==> src/rtl/uart_tx_path.sv <==
// UART transmit path: byte FIFO feeding an 8N1 serialiser (LSB first) with its own baud-tick divider.
// Build option UART_TX_PARITY_EN inserts an even-parity bit between the data bits and the stop bit.
module uart_tx_path #(
    parameter int DBIT    = 8,
    parameter int SB_TICK = 16,
    parameter int FIFO_AW = 4,
    parameter int DVSR_W  = 11
) (
    input  logic              clk,
    input  logic              reset,
    input  logic [DVSR_W-1:0] dvsr,
    input  logic              wr_en,
    input  logic [DBIT-1:0]   d_in,
    output logic              tx,
    output logic              tx_full,
    output logic              tx_empty,
    output logic              tx_busy
);
    localparam int DEPTH = 2**FIFO_AW;
    localparam int S_W   = $clog2(SB_TICK);
    localparam int N_W   = $clog2(DBIT);

    localparam logic [FIFO_AW-1:0] PTR_ONE = FIFO_AW'(1);
    localparam logic [DVSR_W-1:0]  CNT_ONE = DVSR_W'(1);
    localparam logic [S_W-1:0]     S_ONE   = S_W'(1);
    localparam logic [S_W-1:0]     S_LAST  = S_W'(SB_TICK - 1);
    localparam logic [N_W-1:0]     N_ONE   = N_W'(1);
    localparam logic [N_W-1:0]     N_LAST  = N_W'(DBIT - 1);

    localparam logic [2:0] IDLE   = 3'd0;
    localparam logic [2:0] START  = 3'd1;
    localparam logic [2:0] DATA   = 3'd2;
`ifdef UART_TX_PARITY_EN
    localparam logic [2:0] PARITY = 3'd3;
`endif
    localparam logic [2:0] STOP   = 3'd4;

    logic [DBIT-1:0]    mem [DEPTH];
    logic [FIFO_AW-1:0] wr_ptr, rd_ptr, wr_ptr_nxt, rd_ptr_nxt;
    logic               full_q, empty_q;
    logic               push, pop;
    logic [DBIT-1:0]    head;

    logic [DVSR_W-1:0]  tick_cnt;
    logic               tick;

    logic [2:0]         state, state_n;
    logic [S_W-1:0]     s_q, s_n;
    logic [N_W-1:0]     n_q, n_n;
    logic [DBIT-1:0]    b_q, b_n;
    logic               tx_q, tx_n;
`ifdef UART_TX_PARITY_EN
    logic               par_q, par_n;
`endif

    // A full FIFO still accepts a write in the cycle the serialiser pops a byte.
    assign push       = wr_en && (!full_q || pop);
    assign wr_ptr_nxt = wr_ptr + PTR_ONE;
    assign rd_ptr_nxt = rd_ptr + PTR_ONE;
    assign head       = mem[rd_ptr];

    // NOTE: the storage array has no reset; the pointers and flags alone define what is valid.
    always_ff @(posedge clk) begin
        if (push)
            mem[wr_ptr] <= d_in;
    end

    // NOTE: sequential state uses non-blocking assignments so every register samples pre-edge values.
    always_ff @(posedge clk) begin
        if (reset) begin
            wr_ptr  <= '0;
            rd_ptr  <= '0;
            full_q  <= 1'b0;
            empty_q <= 1'b1;
        end else begin
            case ({push, pop})
                2'b10: begin
                    wr_ptr  <= wr_ptr_nxt;
                    empty_q <= 1'b0;
                    full_q  <= (wr_ptr_nxt == rd_ptr);
                end
                2'b01: begin
                    rd_ptr  <= rd_ptr_nxt;
                    full_q  <= 1'b0;
                    empty_q <= (rd_ptr_nxt == wr_ptr);
                end
                2'b11: begin
                    wr_ptr <= wr_ptr_nxt;
                    rd_ptr <= rd_ptr_nxt;
                end
                default: ;
            endcase
        end
    end

    // Restarting the divider when a frame begins makes the start bit exactly one bit period long.
    assign tick = (tick_cnt == dvsr);

    always_ff @(posedge clk) begin
        if (reset || (state == IDLE && !empty_q))
            tick_cnt <= '0;
        else if (tick)
            tick_cnt <= '0;
        else
            tick_cnt <= tick_cnt + CNT_ONE;
    end

    // NOTE: every output of this block gets a default first, so no latches are inferred.
    always_comb begin
        state_n = state;
        s_n     = s_q;
        n_n     = n_q;
        b_n     = b_q;
        pop     = 1'b0;
`ifdef UART_TX_PARITY_EN
        par_n   = par_q;
`endif
        case (state)
            IDLE: pop = !empty_q;
            START: begin
                if (tick) begin
                    if (s_q == S_LAST) begin
                        s_n     = '0;
                        n_n     = '0;
                        state_n = DATA;
                    end else begin
                        s_n = s_q + S_ONE;
                    end
                end
            end
            DATA: begin
                if (tick) begin
                    if (s_q == S_LAST) begin
                        s_n = '0;
                        b_n = b_q >> 1;
                        if (n_q == N_LAST)
`ifdef UART_TX_PARITY_EN
                            state_n = PARITY;
`else
                            state_n = STOP;
`endif
                        else
                            n_n = n_q + N_ONE;
                    end else begin
                        s_n = s_q + S_ONE;
                    end
                end
            end
`ifdef UART_TX_PARITY_EN
            PARITY: begin
                if (tick) begin
                    if (s_q == S_LAST) begin
                        s_n     = '0;
                        state_n = STOP;
                    end else begin
                        s_n = s_q + S_ONE;
                    end
                end
            end
`endif
            STOP: begin
                if (tick) begin
                    if (s_q == S_LAST) begin
                        s_n = '0;
                        if (!empty_q)
                            pop = 1'b1;
                        else
                            state_n = IDLE;
                    end else begin
                        s_n = s_q + S_ONE;
                    end
                end
            end
            default: state_n = IDLE;
        endcase

        // Loading a new byte is shared by IDLE and the gapless STOP -> START path.
        if (pop) begin
            b_n     = head;
            s_n     = '0;
            n_n     = '0;
            state_n = START;
`ifdef UART_TX_PARITY_EN
            par_n   = ^head;
`endif
        end

        // tx is registered from the next state so the line changes on the same edge as the FSM.
        case (state_n)
            START:   tx_n = 1'b0;
            DATA:    tx_n = b_n[0];
`ifdef UART_TX_PARITY_EN
            PARITY:  tx_n = par_n;
`endif
            default: tx_n = 1'b1;
        endcase
    end

    always_ff @(posedge clk) begin
        if (reset) begin
            state <= IDLE;
            s_q   <= '0;
            n_q   <= '0;
            b_q   <= '0;
            tx_q  <= 1'b1;
`ifdef UART_TX_PARITY_EN
            par_q <= 1'b0;
`endif
        end else begin
            state <= state_n;
            s_q   <= s_n;
            n_q   <= n_n;
            b_q   <= b_n;
            tx_q  <= tx_n;
`ifdef UART_TX_PARITY_EN
            par_q <= par_n;
`endif
        end
    end

    assign tx       = tx_q;
    assign tx_full  = full_q;
    assign tx_empty = empty_q;
    assign tx_busy  = (state != IDLE);

endmodule

==> config.mk <==
export PLATFORM = asap7
export DESIGN_NAME = uart_tx_path
export DESIGN_NICKNAME = d
export VERILOG_FILES = /design/src/rtl/uart_tx_path.sv
export SDC_FILE = /design/constraint.sdc
export NUM_CORES = 1
export LEC_CHECK = 0
export BUFFER_PORTS_ARGS = -buffer_cell BUFx4_ASAP7_75t_R
export CORE_ASPECT_RATIO = 0.7
export CORE_MARGIN = 3
export CORE_UTILIZATION = 46
export CORNER = TC
export CTS_CLUSTER_SIZE = 16
export DETAILED_ROUTE_END_ITERATION = 12
export GPL_TIMING_DRIVEN = 0
export SYNTH_ARGS = -nofsm -noshare
export SYNTH_HDL_FRONTEND = slang
export SYNTH_SLANG_ARGS = --single-unit
==> constraint.sdc <==
# times in ps, capacitances in fF
create_clock -name clk -period 770 [get_ports clk]
set_clock_uncertainty 10 [all_clocks]
set_input_delay 77 -clock clk [delete_from_list [all_inputs] [get_ports clk]]
set_output_delay 77 -clock clk [all_outputs]
set_load 0.5 [all_outputs]
After elaboration in Yosys (flattened, before gate mapping)
Memories as Yosys holds them, arrays and structs flattened. A register that Yosys moved wholly into a read port is not among the register bits. Index checks and enable logic that the tools add are counted.

Flip-flop bits (word level): 40. Bits in latches: 0. Memory bits (writable): 128. ROM bits: 0. Output and inout bits: 4. Memories: 1.

Memory list: mem (depth 16, bits a word 8, read ports 1, clocked after Yosys merged registers in 1, wr ports 1, line 38) `logic [DBIT-1:0] mem [DEPTH];`.

$add $sub $neg: 5. Multipliers: 0. Divide/modulo/power cells: 0. Order comparisons: 0. Equal/unequal tests: 18. Shifts and indexed selects: 0. Multiplexer cells: 32. Bitwise operators: 0. Reduce and logical (&&, ||, !) cells: 21.

Operator list (count): $mux 3 (14); $mux 8 (4); $add 4x1->4 const B (3); $mux 4 (3); $pmux 3 s4 (1); $add 11x1->11 const B (1); $eq 11x11->1 (1); $ne 2x2->1 const B (5); $reduce_bool 2->1 (5); $eq 4x4->1 (2); $pmux 1 s2 (4); $reduce_or 2->1 (4); $eq 3x1->1 const B (2); $eq 3x2->1 const B (2); $eq 3x3->1 const B (2); $pmux 3 s2 (1); $reduce_and 6->1 (1); $mux 1 (5); $eq 2x2->1 const B (2); $eq 4x4->1 const B (1); $add 3x1->3 const B (1); $logic_not 3->1 (1); $reduce_and 3->1 (1); $reduce_bool 3->1 (1); 6 further kinds (9).

Depth between registers and ports, before layout
Gate-level depths: netlist (run 1).

Depth after elaboration: 10. Mapped depth: 8.

Worst setup path before layout (run 1)
No wires, ideal clock.

Kind: in2reg. Start point: in dvsr[10]. End point: mem mem[13][0]. Setup time: 19.0 ps. Arrival: 328.0 ps. Required time: 741.0 ps. Slack: 413.0 ps. Stages on the path: 7. Buffers on the path: 1. Cell sequence: XNOR2x2 -> OR4x1 -> OR3x1 -> OA211x2 -> BUFx3 -> NOR2x1 -> OA21x2.

Cells in the longest elaborated chain, start to end: 7.

RTL lines: from (decl) (line 11) `input logic [DVSR_W-1:0] dvsr,`; $eq 11x11->1 (line 97) `assign tick = (tick_cnt == dvsr);`; $mux 1 (line 162) `if (tick) begin`; $pmux 1 s2 (line 118) `case (state)`; $logic_or 1x1->1 (line 57) `assign push = wr_en && (!full_q || pop);`; $logic_and 1x1->1 (line 57); $mux 1 (line 64) `if (push)`; $mux 1 (implied by the code) (line 65) `mem[wr_ptr] <= d_in;`; to (decl) (line 38).

Every way passes these cells.

Worst setup path in the final report (run 1)
Start point: reg s_q[0]. End point: mem mem[3][5].

Cells in the longest elaborated chain, start to end: 8.

RTL lines: from (decl) (line 48) `logic [S_W-1:0] s_q, s_n;`; from (signal assigned) (line 211) `s_q <= s_n;`; $eq 4x4->1 (line 163) `if (s_q == S_LAST) begin`; $mux 1 (line 163); $mux 1 (line 162); $pmux 1 s2 (line 118); $logic_or 1x1->1 (line 57); $logic_and 1x1->1 (line 57); $mux 1 (line 64); $mux 1 (implied by the code) (line 65).

Every way passes these cells.

==> flow_summary.html, run 1 <==
<table>
<tr><th>Metric</th><th>Value</th></tr>
<tr><th colspan="2">Outcome</th></tr>
<tr><td>Outcome</td><td>completed</td></tr>
<tr><th colspan="2">Synth</th></tr>
<tr><td>Most frequent cells after synthesis</td><td>DFFHQNx1_ASAP7_75t_R, INVx1_ASAP7_75t_R, OR3x1_ASAP7_75t_R, AND3x1_ASAP7_75t_R, OA21x2_ASAP7_75t_R</td></tr>
<tr><td>Share of flip-flops with an asynchronous set or reset after synthesis</td><td>0%</td></tr>
<tr><td>Synth cell types</td><td>28</td></tr>
<tr><td>Proportion of synthesized chip area in sequential cells</td><td>39.3%</td></tr>
<tr><td>Number of synthesis warnings</td><td>1</td></tr>
<tr><td>Flops &amp; latches, synth</td><td>172</td></tr>
<tr><td>Net count after synthesis</td><td>roughly 1100</td></tr>
<tr><td>Netlist area before placement</td><td>128 µm²</td></tr>
<tr><td>Dominant synthesized flop cell</td><td>DFFHQNx1_ASAP7_75t_R</td></tr>
<tr><td>Post-Syn Area per Cell</td><td>0.120 µm²</td></tr>
<tr><td>Biggest area contributors in the synthesized netlist</td><td>DFFHQNx1_ASAP7_75t_R, OR3x1_ASAP7_75t_R, OA21x2_ASAP7_75t_R</td></tr>
<tr><td>Number of instances in the synthesized netlist</td><td>1059</td></tr>
<tr><td>Share of Yosys cell area claimed by the top area cell type</td><td>39.3%</td></tr>
<tr><td>Cell accounting for the most synthesized area</td><td>DFFHQNx1_ASAP7_75t_R</td></tr>
<tr><td>Most common cell in the netlist</td><td>DFFHQNx1_ASAP7_75t_R</td></tr>
<tr><th colspan="2">Setup path</th></tr>
<tr><td>Element type at the critical path end</td><td>register</td></tr>
<tr><td>Cell type group with the largest total delay on the critical path</td><td>simple AND/OR/NAND/NOR gates</td></tr>
<tr><td>Slowest cell delay on critical path</td><td>71 ps</td></tr>
<tr><td>Critical-path top delay cell</td><td>DFFHQNx1_ASAP7_75t_R</td></tr>
<tr><td>Critical path arrival</td><td>462 ps</td></tr>
<tr><td>Worst reg2reg setup slack</td><td>371 ps</td></tr>
<tr><td>Cell Chain, Critical Path</td><td>OR4x1 -&gt; OR4x1 -&gt; NOR3x1 -&gt; AO221x1 -&gt; BUFx3 -&gt; BUFx3 -&gt; AND3x1 -&gt; AO21x1</td></tr>
<tr><td>Critical Path Source Type</td><td>register</td></tr>
<tr><td>Largest fanout on the critical path</td><td>10</td></tr>
<tr><td>Worst R2R Path Depth</td><td>8</td></tr>
<tr><td>Worst Setup Path Type</td><td>reg2reg</td></tr>
<tr><td>Capturing point of the worst reg2reg path</td><td>mem[3][5]$_DFFE_PP_</td></tr>
<tr><td>Crit Reg-Reg Startpoint</td><td>s_q[0]$_SDFFE_PP0P_</td></tr>
<tr><td>WP data required</td><td>833 ps</td></tr>
<tr><td>Crit path buffers/inverters</td><td>2</td></tr>
<tr><th colspan="2">Place</th></tr>
<tr><td>Instance area after placement</td><td>about 130 µm²</td></tr>
<tr><td>Number of buffers added on ports</td><td>24</td></tr>
<tr><td>Post-Place Cells</td><td>1183</td></tr>
<tr><td>Final Wtd Congestion</td><td>0.604</td></tr>
<tr><td>Sum of net half-perimeters after detailed placement</td><td>between 2000 and 2500 µm</td></tr>
<tr><th colspan="2">Worst hold path</th></tr>
<tr><td>Worst min-delay path endpoint</td><td>wr_ptr[3]$_SDFFE_PP0P_</td></tr>
<tr><td>Cell depth of the worst hold path</td><td>3</td></tr>
<tr><td>Path type of the worst min-delay path</td><td>in2reg</td></tr>
<tr><td>Start point of the worst hold path</td><td>reset</td></tr>
<tr><th colspan="2">Pwr</th></tr>
<tr><td>P_int</td><td>0.536 mW</td></tr>
<tr><td>Total power density per cell area</td><td>approximately 5200 nW/µm²</td></tr>
<tr><td>Part of the power in the clock network</td><td>35.2%</td></tr>
<tr><td>Leakage</td><td>between 100 and 150 nW</td></tr>
<tr><td>Peak VDD IR</td><td>0.00220 V</td></tr>
<tr><td>Part of the total power dissipated in combinational logic</td><td>19.4%</td></tr>
<tr><td>Fraction of power spent switching nets</td><td>25.9%</td></tr>
<tr><td>Part of the total power dissipated in sequential elements</td><td>45.4%</td></tr>
<tr><td>Switching power</td><td>0.187 mW</td></tr>
<tr><td>Overall power</td><td>around 0.72 mW</td></tr>
<tr><th colspan="2">CTS</th></tr>
<tr><td>TritonCTS clock tree</td><td>built</td></tr>
<tr><td>Number of buffers inserted during clock tree synthesis</td><td>17</td></tr>
<tr><td>CTS Root Cell</td><td>BUFx4_ASAP7_75t_R</td></tr>
<tr><td>Maximum number of buffers from clock root to sink</td><td>2</td></tr>
<tr><td>H-tree depth</td><td>4</td></tr>
<tr><td>Gates resized, CTS repair</td><td>0</td></tr>
<tr><td>Number of setup buffers added after CTS</td><td>0</td></tr>
<tr><td>Clock transition at path regs</td><td>16 ps</td></tr>
<tr><td>Skew-Pair Late Insertion Delay</td><td>~89 ps</td></tr>
<tr><td>Clock sinks</td><td>172</td></tr>
<tr><td>Number of hold buffers added after CTS</td><td>1</td></tr>
<tr><th colspan="2">Floorplan</th></tr>
<tr><td>Initial cell density of the core</td><td>47.5%</td></tr>
<tr><td>Die span in y</td><td>roughly 20 µm</td></tr>
<tr><td>Die Wd</td><td>25.9 µm</td></tr>
<tr><td>Core region area</td><td>roughly 270 µm²</td></tr>
<tr><td>Total number of placement rows</td><td>50</td></tr>
<tr><td>Die Footprint</td><td>516 µm²</td></tr>
<tr><td>Number of top-level design ports</td><td>26</td></tr>
<tr><th colspan="2">Route</th></tr>
<tr><td>Number of vias after detailed routing</td><td>about 9600</td></tr>
<tr><td>Overall routed net length</td><td>approximately 3300 µm</td></tr>
<tr><td>Drt initial violations</td><td>228</td></tr>
<tr><td>First-pass detailed-route iteration total</td><td>4</td></tr>
<tr><td>Per-cell routed wire length</td><td>about 2.7 µm</td></tr>
<tr><td>Via-to-Cell Ratio</td><td>approximately 7.9</td></tr>
<tr><td>Antenna Nets Post-Route</td><td>0</td></tr>
<tr><td>Post-detailed-route DRC marker count</td><td>0</td></tr>
<tr><th colspan="2">Timing</th></tr>
<tr><td>Final count of negative-setup-slack endpoints</td><td>0</td></tr>
<tr><td>Max Freq</td><td>2510 MHz</td></tr>
<tr><td>Setup repair after global routing missed its margin</td><td>no</td></tr>
<tr><td>Number of slew-limit violations in the final report</td><td>0</td></tr>
<tr><td>Crit share post-route</td><td>between 50% and 60%</td></tr>
<tr><td>Fin Setup TNS</td><td>0 ps</td></tr>
<tr><td>Slew Limit Headroom</td><td>73.2%</td></tr>
<tr><td>Transition time at the pin with the least slew margin</td><td>around 86 ps</td></tr>
<tr><td>Endpoints failing hold</td><td>0</td></tr>
<tr><td>Shortest period the worst path allows</td><td>399 ps</td></tr>
<tr><th colspan="2">Finish</th></tr>
<tr><td>Antenna cell count</td><td>0</td></tr>
<tr><td>Number of cells in the finished layout apart from fillers</td><td>between 1000 and 1500</td></tr>
<tr><td>Post-layout nets</td><td>1125</td></tr>
<tr><td>Fraction of layout instances using a drive strength above 1</td><td>31.2%</td></tr>
<tr><td>Post-route cell area</td><td>139 µm²</td></tr>
<tr><td>Area growth from synthesis to layout</td><td>8.92%</td></tr>
<tr><th colspan="2">Flow run</th></tr>
<tr><td>MaxCap Viol Count</td><td>0</td></tr>
<tr><th colspan="2">GRT</th></tr>
<tr><td>Maximum number of pins on one net before global-route repair</td><td>17</td></tr>
<tr><td>Wire length of the first global-routing pass</td><td>around 4800 µm</td></tr>
<tr><td>Overall routing resource usage</td><td>7.59%</td></tr>
<tr><td>Vias in the first global route</td><td>8110</td></tr>
<tr><td>Total overflow reported by the global router</td><td>0</td></tr>
</table>
worst min-delay path: stages:
cell	delay [ps]
BUFx2_ASAP7_75t_R	13
BUFx2_ASAP7_75t_R	26
AOI21x1_ASAP7_75t_R	11
per-stage QoR:
stage	setup slack, ps	hold slack [ps]	util, %
after global placement	350	54.9	49.5
after CTS	377	14.6	51.8
after global routing	363	12.3	51.8
final	371	18.0	51.8
after floorplan	413	53.6	-
after detailed placement	351	55.4	49.5
area by class of cell:
cell class,count,area [µm²]
Buffer,80,6.43
Clock buffer,26,5.51
Clock inverter,5,0.423
Fill cell,1439,129
Inverter,158,6.91
Multi-Input combinational cell,649,64.1
Sequential cell,172,50.2
Tap cell,100,2.92
Timing Repair Buffer,25,2.52
per-layer routing:
metal / track usage [%] / part of all wire (%) / wire length (µm) / vias up
M1: - / - / - / 3657
M2: 20.2 / 46 / 1520 / 5277
M4: 1.83 / 9.3 / 307 / 69
M6: 0 / 0.091 / 3 / 0
M5: 1.85 / 2.5 / 81 / 4
M3: 13.0 / 42 / 1380 / 598
M7: 0 / 0 / 0 / -
kinds of logic after synthesis:
family                    count (synthesis)  share of synthesized area (%)
and+or+nand+nor                         367                           25.5
AOI/OAI and AO/OA                       260                           21.9
buffers and inverters                   238                           10.5
DFF                                     172                           39.3
xor gates and xnor gates                 22                           2.79
cell usage in the layout (no fill, tap or decap), drive strengths merged, types with 10 or more instances in the layout:
| cell | instances |
|---|---|
| AND2 | 15 |
| AND3 | 104 |
| AO21 | 67 |
| BUF | 131 |
| DFFHQN | 172 |
| INV | 163 |
| NAND2 | 85 |
| NOR2 | 15 |
| OA21 | 93 |
| OA211 | 74 |
| OR3 | 121 |
| OR4 | 10 |
| XNOR2 | 16 |
registers in the layout, summed over array words and instances, names as in the netlist, named ones only:
register	flops
wr_ptr	4
tick_cnt	11
b_q	8
state	3
n_q	3
rd_ptr	4
tx	1
s_q	4
tx_empty	1
mem	128
tx_full	1
power by group through the flow:
| stage | Sequential (mW) | Combinational, mW | Clock, mW |
|---|---|---|---|
| floorplan | 0.336 | 0.113 | 0 |
| global placement | 0.337 | 0.137 | 0 |
| detailed placement | 0.337 | 0.138 | 0 |
| CTS | 0.328 | 0.138 | 0.256 |
| global route | 0.329 | 0.145 | 0.264 |
| finish | 0.328 | 0.140 | 0.254 |
worst max path at each step:
stage,startpoint,to,slack [ps],cells after the start
finish,s_q[0]$_SDFFE_PP0P_,mem[3][5]$_DFFE_PP_,371,8
global route,s_q[0]$_SDFFE_PP0P_,mem[3][4]$_DFFE_PP_,363,8
CTS,s_q[0]$_SDFFE_PP0P_,mem[0][7]$_DFFE_PP_,377,8
detailed placement,dvsr[10],mem[3][3]$_DFFE_PP_,351,9
global placement,dvsr[10],mem[3][4]$_DFFE_PP_,350,9
floorplan,dvsr[10],mem[13][0]$_DFFE_PP_,413,7
(Power assumes the default switching activity.)
==> run 2, diff against run 1 <==
- clock period: 770 -> 400 ps (I/O delays scaled with it)
==> flow_summary.html, run 2 (same netlist as run 1, synthesis figures left out) <==
<table>
<tr><th>Metric</th><th>Value</th></tr>
<tr><th colspan="2">Timing</th></tr>
<tr><td>Fin Setup TNS</td><td>0 ps (unchanged)</td></tr>
<tr><td>Shortest period the worst path allows</td><td>391 ps (was 399 ps)</td></tr>
<tr><td>Endpoints failing hold</td><td>0 (unchanged)</td></tr>
<tr><td>Transition time at the pin with the least slew margin</td><td>92.8 ps (was 85.8 ps)</td></tr>
<tr><td>Slew Limit Headroom</td><td>71.0% (was 73.2%)</td></tr>
<tr><td>Max Freq</td><td>2550 MHz (was 2510 MHz)</td></tr>
<tr><td>Crit share post-route</td><td>97.9% (was 51.8%)</td></tr>
<tr><td>Final count of negative-setup-slack endpoints</td><td>0 (unchanged)</td></tr>
<tr><td>Number of slew-limit violations in the final report</td><td>0 (unchanged)</td></tr>
<tr><td>Setup repair after global routing missed its margin</td><td>no (unchanged)</td></tr>
<tr><th colspan="2">CTS</th></tr>
<tr><td>Skew-Pair Late Insertion Delay</td><td>89 ps (about the same)</td></tr>
<tr><td>CTS Root Cell</td><td>BUFx4_ASAP7_75t_R (unchanged)</td></tr>
<tr><td>Maximum number of buffers from clock root to sink</td><td>2 (unchanged)</td></tr>
<tr><td>H-tree depth</td><td>4 (unchanged)</td></tr>
<tr><td>Clock sinks</td><td>172 (unchanged)</td></tr>
<tr><td>Number of buffers inserted during clock tree synthesis</td><td>17 (unchanged)</td></tr>
<tr><td>Clock transition at path regs</td><td>18 ps (was 16 ps)</td></tr>
<tr><td>TritonCTS clock tree</td><td>built (unchanged)</td></tr>
<tr><th colspan="2">Finish</th></tr>
<tr><td>Largest regs</td><td>mem x128, tick_cnt x11, b_q x8 (unchanged)</td></tr>
<tr><td>Area growth from synthesis to layout</td><td>9.93% (was 8.92%)</td></tr>
<tr><td>Fraction of layout instances using a drive strength above 1</td><td>32.4% (was 31.2%)</td></tr>
<tr><td>Layout fillers</td><td>1443 (was 1439)</td></tr>
<tr><td>Commonest cells after routing, fill and taps aside</td><td>DFFHQNx1_ASAP7_75t_R, INVx1_ASAP7_75t_R, OR3x1_ASAP7_75t_R (unchanged)</td></tr>
<tr><td>Flip-flop count of the largest register, all copies and words added</td><td>128 (unchanged)</td></tr>
<tr><td>Post-layout nets</td><td>1141 (was 1125)</td></tr>
<tr><td>Antenna cell count</td><td>0 (unchanged)</td></tr>
<tr><td>Commonest non-fill, non-tap cell in the layout</td><td>DFFHQNx1_ASAP7_75t_R (unchanged)</td></tr>
<tr><td>Post-route core utilization</td><td>52.3% (was 51.8%)</td></tr>
<tr><td>Most flop-heavy register</td><td>mem (unchanged)</td></tr>
<tr><th colspan="2">Route</th></tr>
<tr><td>Number of vias after detailed routing</td><td>9669 (was 9605)</td></tr>
<tr><td>Wire length on M3</td><td>1400 µm (was 1380 µm)</td></tr>
<tr><td>First-pass detailed-route iteration total</td><td>4 (unchanged)</td></tr>
<tr><td>M2 routed wirelength after detailed routing</td><td>1530 µm (was 1520 µm)</td></tr>
<tr><td>Antenna Nets Post-Route</td><td>0 (unchanged)</td></tr>
<tr><td>Per-cell routed wire length</td><td>2.69 µm (was 2.71 µm)</td></tr>
<tr><td>Drt initial violations</td><td>233 (was 228)</td></tr>
<tr><td>Wire length on M4</td><td>314 µm (was 307 µm)</td></tr>
<tr><td>Post-detailed-route DRC marker count</td><td>0 (unchanged)</td></tr>
<tr><td>Via-to-Cell Ratio</td><td>7.85 (was 7.91)</td></tr>
<tr><td>Overall routed net length</td><td>3320 µm (was 3300 µm)</td></tr>
<tr><th colspan="2">Floorplan</th></tr>
<tr><td>Number of top-level design ports</td><td>26 (unchanged)</td></tr>
<tr><td>Die span in y</td><td>19.9 µm (unchanged)</td></tr>
<tr><td>Core region area</td><td>268 µm² (unchanged)</td></tr>
<tr><td>Initial cell density of the core</td><td>47.5% (unchanged)</td></tr>
<tr><td>Total number of placement rows</td><td>50 (unchanged)</td></tr>
<tr><td>Die Footprint</td><td>516 µm² (unchanged)</td></tr>
<tr><td>Die Wd</td><td>25.9 µm (unchanged)</td></tr>
<tr><th colspan="2">Setup path</th></tr>
<tr><td>Critical Path Source Type</td><td>register (unchanged)</td></tr>
<tr><td>Capturing point of the worst reg2reg path</td><td>mem[3][5]$_DFFE_PP_ (unchanged)</td></tr>
<tr><td>Largest fanout on the critical path</td><td>10 (unchanged)</td></tr>
<tr><td>Critical path launch point</td><td>tick_cnt[3]$_SDFF_PP0_ (was s_q[0]$_SDFFE_PP0P_)</td></tr>
<tr><td>Worst setup path endpoint</td><td>mem[3][5]$_DFFE_PP_ (unchanged)</td></tr>
<tr><td>Worst R2R Path Depth</td><td>8 (unchanged)</td></tr>
<tr><td>Element type at the critical path end</td><td>register (unchanged)</td></tr>
<tr><td>WP data required</td><td>464 ps (was 833 ps)</td></tr>
<tr><td>Crit Reg-Reg Startpoint</td><td>tick_cnt[3]$_SDFF_PP0_ (was s_q[0]$_SDFFE_PP0P_)</td></tr>
<tr><td>Worst Setup Path Type</td><td>reg2reg (unchanged)</td></tr>
<tr><td>Critical path arrival</td><td>455 ps (was 462 ps)</td></tr>
<tr><td>Worst reg2reg setup slack</td><td>9 ps (was 371 ps)</td></tr>
<tr><th colspan="2">Place</th></tr>
<tr><td>Sum of net half-perimeters after detailed placement</td><td>2400 µm (unchanged)</td></tr>
<tr><td>Final Wtd Congestion</td><td>0.604 (unchanged)</td></tr>
<tr><td>Number of buffers added on ports</td><td>24 (unchanged)</td></tr>
<tr><th colspan="2">Flow run</th></tr>
<tr><td>MaxCap Viol Count</td><td>0 (unchanged)</td></tr>
<tr><th colspan="2">GRT</th></tr>
<tr><td>Maximum number of pins on one net before global-route repair</td><td>17 (unchanged)</td></tr>
<tr><td>Total overflow reported by the global router</td><td>0 (unchanged)</td></tr>
<tr><td>Wire length of the first global-routing pass</td><td>4780 µm (was 4760 µm)</td></tr>
<tr><td>Overall routing resource usage</td><td>7.62% (was 7.59%)</td></tr>
<tr><td>Vias in the first global route</td><td>8150 (was 8110)</td></tr>
<tr><th colspan="2">Outcome</th></tr>
<tr><td>Outcome</td><td>completed (unchanged)</td></tr>
<tr><th colspan="2">Pwr</th></tr>
<tr><td>Peak VDD IR</td><td>0.00434 V (was 0.00220 V)</td></tr>
<tr><td>Total power density per cell area</td><td>9940 nW/µm² (was 5200 nW/µm²)</td></tr>
<tr><td>Leakage</td><td>139 nW (was 137 nW)</td></tr>
<tr><th colspan="2">Worst hold path</th></tr>
<tr><td>Path type of the worst min-delay path</td><td>in2reg (unchanged)</td></tr>
</table>
## run 2: repair_timing
action	4_1_cts	5_1_grt
hold endpoints to repair	53	0
setup endpoints to repair	0	22
setup buffers	0	5
hold buffers	12	0
resized for setup	0	3
## run 2: area by class of cell
class / instances / area, µm² / share of cell area (%)
buffer: 80 / 6.46 / 4.61
timing repair buffer: 41 / 3.76 / 2.68
tap: 100 / 2.92 / 2.08
sequential: 172 / 50.2 / 35.8
inverter: 158 / 6.91 / 4.93
multi-input combinational: 649 / 64.1 / 45.7
clock inverter: 5 / 0.423 / 0.302
clock buffer: 26 / 5.51 / 3.93
## run 2: worst min path at each step
stage | start | endpoint | slack, ps | depth (start not counted)
after floorplan | d_in[7] | mem[0][7]$_DFFE_PP_ | 49 | 2
after global placement | mem[3][6]$_DFFE_PP_ | mem[3][6]$_DFFE_PP_ | 55 | 2
after detailed placement | mem[3][5]$_DFFE_PP_ | mem[3][5]$_DFFE_PP_ | 55 | 2
after CTS | d_in[0] | mem[4][0]$_DFFE_PP_ | 3 | 4
after global routing | d_in[1] | mem[11][1]$_DFFE_PP_ | 0.5 | 4
final | d_in[0] | mem[7][0]$_DFFE_PP_ | 7 | 4
## run 2: power by group
group          total [mW]  switching [mW]  internal [mW]
Combinational       0.272           0.134          0.139
Sequential          0.632          0.0291          0.602
Clock               0.490           0.198          0.292
## run 2: through the flow
| stage | setup slack [ps] | instances | cell area (µm²) | total power, mW | hold WS, ps |
|---|---|---|---|---|---|
| final | 8.59 | 1231 | 140 | 1.39 | 7.16 |
| after global routing | 1.71 | 1231 | 140 | 1.43 | 0.517 |
| after CTS | 6.91 | 1226 | 140 | 1.39 | 2.70 |
| after detailed placement | 7.30 | 1183 | 133 | 0.914 | 55.4 |
| after global placement | 5.19 | 1183 | 133 | 0.913 | 54.9 |
| after floorplan | 49.3 | 1059 | 128 | 0.864 | 48.5 |
## run 2: worst max-delay path, stage by stage, from the launching register on
cell                  delay, ps
DFFHQNx1_ASAP7_75t_R         66
XNOR2x2_ASAP7_75t_R          42
OR4x1_ASAP7_75t_R            55
NOR3x1_ASAP7_75t_R           30
AO221x1_ASAP7_75t_R          47
BUFx4f_ASAP7_75t_R           36
BUFx3_ASAP7_75t_R            36
AND3x1_ASAP7_75t_R           30
AO21x1_ASAP7_75t_R           17
## run 2: routing by layer
metal	track usage, %	vias to the layer above
M6	0	0
M2	20.2	5316
M4	1.97	67
M7	0	-
M3	13.1	595
M5	1.81	2
M1	-	3689
==> run 3, diff against run 2 <==
- CORE_ASPECT_RATIO: 0.7 -> 1.25
- CORE_UTILIZATION: 46 -> 55
- PLACE_DENSITY: default -> 0.74
- REMOVE_ABC_BUFFERS: default -> 1
==> flow_summary.html, run 3 (same netlist as run 1, synthesis figures left out) <==
<table>
<tr><th>Metric</th><th>Value</th></tr>
<tr><th colspan="2">Outcome</th></tr>
<tr><td>Outcome</td><td>completed (unchanged)</td></tr>
<tr><th colspan="2">Setup path</th></tr>
<tr><td>Largest fanout on the critical path</td><td>8 (was 10)</td></tr>
<tr><td>Crit path buffers/inverters</td><td>1 (was 2)</td></tr>
<tr><td>Slowest cell delay on critical path</td><td>68 ps (was 66 ps)</td></tr>
<tr><td>Element type at the critical path end</td><td>register (unchanged)</td></tr>
<tr><td>Cell type group with the largest total delay on the critical path</td><td>simple AND/OR/NAND/NOR gates (unchanged)</td></tr>
<tr><td>Critical path arrival</td><td>454 ps (was 455 ps)</td></tr>
<tr><td>Critical-path top delay cell</td><td>DFFHQNx1_ASAP7_75t_R (unchanged)</td></tr>
<tr><td>Critical Path Source Type</td><td>register (unchanged)</td></tr>
<tr><td>WP data required</td><td>461 ps (was 464 ps)</td></tr>
<tr><td>Cell Chain, Critical Path</td><td>XNOR2x2 -&gt; OR4x1 -&gt; OR3x2 -&gt; OA211x2 -&gt; BUFx6f -&gt; NOR2x1 -&gt; OA21x2 (was XNOR2x2 -&gt; OR4x1 -&gt; NOR3x1 -&gt; AO221x1 -&gt; BUFx4f -&gt; BUFx3 -&gt; AND3x1 -&gt; AO21x1)</td></tr>
<tr><td>Worst Setup Path Type</td><td>reg2reg (unchanged)</td></tr>
<tr><th colspan="2">Timing</th></tr>
<tr><td>Slew Limit Headroom</td><td>59.6% (was 71.0%)</td></tr>
<tr><td>Final count of negative-setup-slack endpoints</td><td>0 (unchanged)</td></tr>
<tr><td>Transition time at the pin with the least slew margin</td><td>129 ps (was 92.8 ps)</td></tr>
<tr><td>Setup repair after global routing missed its margin</td><td>no (unchanged)</td></tr>
<tr><td>Shortest period the worst path allows</td><td>393 ps (was 391 ps)</td></tr>
<tr><td>Crit share post-route</td><td>98.3% (was 97.9%)</td></tr>
<tr><td>Endpoints failing hold</td><td>0 (unchanged)</td></tr>
<tr><td>Number of slew-limit violations in the final report</td><td>0 (unchanged)</td></tr>
<tr><td>Max Freq</td><td>2540 MHz (was 2550 MHz)</td></tr>
<tr><th colspan="2">Floorplan</th></tr>
<tr><td>Core region area</td><td>227 µm² (was 268 µm²)</td></tr>
<tr><td>Die Footprint</td><td>452 µm² (was 516 µm²)</td></tr>
<tr><td>Number of top-level design ports</td><td>26 (unchanged)</td></tr>
<tr><td>Initial cell density of the core</td><td>56.2% (was 47.5%)</td></tr>
<tr><td>Total number of placement rows</td><td>62 (was 50)</td></tr>
<tr><td>Die Wd</td><td>19.6 µm (was 25.9 µm)</td></tr>
<tr><td>Die span in y</td><td>23.0 µm (was 19.9 µm)</td></tr>
<tr><th colspan="2">CTS</th></tr>
<tr><td>Maximum number of buffers from clock root to sink</td><td>2 (unchanged)</td></tr>
<tr><td>H-tree depth</td><td>4 (unchanged)</td></tr>
<tr><td>Clock transition at path regs</td><td>18 ps (about the same)</td></tr>
<tr><td>Clock sinks</td><td>172 (unchanged)</td></tr>
<tr><td>Number of buffers inserted during clock tree synthesis</td><td>17 (unchanged)</td></tr>
<tr><td>Skew-Pair Late Insertion Delay</td><td>87 ps (was 89 ps)</td></tr>
<tr><td>TritonCTS clock tree</td><td>built (unchanged)</td></tr>
<tr><td>CTS Root Cell</td><td>BUFx4_ASAP7_75t_R (unchanged)</td></tr>
<tr><th colspan="2">GRT</th></tr>
<tr><td>Total overflow reported by the global router</td><td>0 (unchanged)</td></tr>
<tr><td>Overall routing resource usage</td><td>6.89% (was 7.62%)</td></tr>
<tr><td>Vias in the first global route</td><td>7940 (was 8150)</td></tr>
<tr><td>Maximum number of pins on one net before global-route repair</td><td>43 (was 17)</td></tr>
<tr><td>Wire length of the first global-routing pass</td><td>4110 µm (was 4780 µm)</td></tr>
<tr><th colspan="2">Pwr</th></tr>
<tr><td>Peak VDD IR</td><td>0.00387 V (was 0.00434 V)</td></tr>
<tr><td>Overall power</td><td>1.42 mW (was 1.39 mW)</td></tr>
<tr><td>Leakage</td><td>136 nW (was 139 nW)</td></tr>
<tr><td>Total power density per cell area</td><td>10300 nW/µm² (was 9940 nW/µm²)</td></tr>
<tr><th colspan="2">Route</th></tr>
<tr><td>Drt initial violations</td><td>213 (was 233)</td></tr>
<tr><td>Overall routed net length</td><td>2650 µm (was 3320 µm)</td></tr>
<tr><td>Antenna Nets Post-Route</td><td>0 (unchanged)</td></tr>
<tr><td>Number of vias after detailed routing</td><td>9021 (was 9669)</td></tr>
<tr><td>First-pass detailed-route iteration total</td><td>6 (was 4)</td></tr>
<tr><td>Via-to-Cell Ratio</td><td>7.59 (was 7.85)</td></tr>
<tr><td>Per-cell routed wire length</td><td>2.23 µm (was 2.69 µm)</td></tr>
<tr><td>Post-detailed-route DRC marker count</td><td>0 (unchanged)</td></tr>
<tr><th colspan="2">Flow run</th></tr>
<tr><td>MaxCap Viol Count</td><td>0 (unchanged)</td></tr>
<tr><th colspan="2">Worst hold path</th></tr>
<tr><td>Path type of the worst min-delay path</td><td>in2reg (unchanged)</td></tr>
<tr><th colspan="2">Place</th></tr>
<tr><td>Sum of net half-perimeters after detailed placement</td><td>1700 µm (was 2400 µm)</td></tr>
<tr><td>Final Wtd Congestion</td><td>0.558 (was 0.604)</td></tr>
<tr><td>Number of buffers added on ports</td><td>25 (was 24)</td></tr>
<tr><th colspan="2">Finish</th></tr>
<tr><td>Flip-flop count of the largest register, all copies and words added</td><td>128 (unchanged)</td></tr>
<tr><td>Most flop-heavy register</td><td>mem (unchanged)</td></tr>
<tr><td>Layout fillers</td><td>1202 (was 1443)</td></tr>
<tr><td>Fraction of layout instances using a drive strength above 1</td><td>29.0% (was 32.4%)</td></tr>
<tr><td>Antenna cell count</td><td>0 (unchanged)</td></tr>
<tr><td>Post-route core utilization</td><td>60.9% (was 52.3%)</td></tr>
<tr><td>Area growth from synthesis to layout</td><td>8.33% (was 9.93%)</td></tr>
<tr><td>Post-layout nets</td><td>1073 (was 1141)</td></tr>
<tr><td>Commonest cells after routing, fill and taps aside</td><td>DFFHQNx1_ASAP7_75t_R, INVx1_ASAP7_75t_R, OR3x1_ASAP7_75t_R (unchanged)</td></tr>
<tr><td>Largest regs</td><td>mem x128, tick_cnt x11, b_q x8 (unchanged)</td></tr>
<tr><td>Commonest non-fill, non-tap cell in the layout</td><td>DFFHQNx1_ASAP7_75t_R (unchanged)</td></tr>
</table>
## run 3: cell types whose count changed in the layout (fill, tap and decap cells not counted), moves of 4 or more
cell                 previous run  this run
BUFx16f_ASAP7_75t_R             0         5
BUFx2_ASAP7_75t_R              80        11
OA211x2_ASAP7_75t_R            74        78
BUFx3_ASAP7_75t_R              10         4
BUFx6f_ASAP7_75t_R              7         2
## run 3: layer usage
metal	part of all wire (%)	routed length [µm]	track usage [%]
M7	0	0	0
M6	0	0	0
M5	1.0	27	1.28
M4	11	287	2.20
M3	50	1310	14.0
M2	38	1020	15.8
## run 3: repair_timing
item	in CTS	in global routing
pin swaps	1	0
hold endpoints to repair	27	0
setup buffers	3	3
hold buffers	11	0
gates resized for setup	8	2
cloned	3	1
setup endpoints to repair	140	49
## run 3: final cells by class
cell class                      instances  area, µm²  share of cell area, %
Timing Repair Buffer                   49       6.01                   4.35
Multi-Input combinational cell        653       64.8                   46.9
Clock inverter                          7      0.627                  0.454
Inverter                              158       6.94                   5.02
Clock buffer                           25       5.99                   4.34
Tap cell                              124       3.62                   2.62
Sequential cell                       172       50.2                   36.3
## run 3: final timing paths
path | startpoint | end | cells past startpoint | slack [ps]
worst max-delay path | tick_cnt[2]$_SDFF_PP0_ | mem[10][0]$_DFFE_PP_ | 7 | 7
worst min-delay path | reset | b_q[0]$_SDFF_PP0_ | 4 | 6
worst max register to register | tick_cnt[2]$_SDFF_PP0_ | mem[10][0]$_DFFE_PP_ | 7 | 7
worst min register to register | mem[11][1]$_DFFE_PP_ | mem[11][1]$_DFFE_PP_ | 2 | 55
## run 3: report_power, final
group	switching [mW]	leakage [nW]	internal, mW	total, mW
sequential	0.0337	38.5	0.602	0.636
clock	0.203	9.93	0.327	0.531
combinational	0.117	87.2	0.137	0.254
total	0.353	136	1.07	1.42
## run 3: worst min-delay path: stages
cell and delay, ps:
BUFx2_ASAP7_75t_R 13, BUFx4_ASAP7_75t_R 24, BUFx2_ASAP7_75t_R 26, AOI211x1_ASAP7_75t_R 12
## run 3: through the flow
stage	hold slack (ps)	std cells	setup TNS, ps	worst slack [ps]	instance area (µm²)
2_1_floorplan	24.7	979	-10545	-229	121
3_3_place_gp	54.8	1128	-22375	-357	127
3_5_place_dp	55.2	1135	-8403	-101	129
4_1_cts	2.58	1184	-42.1	-4.50	138
5_1_grt	1.68	1188	0	0.105	138
6_report	5.91	1188	0	6.93	138
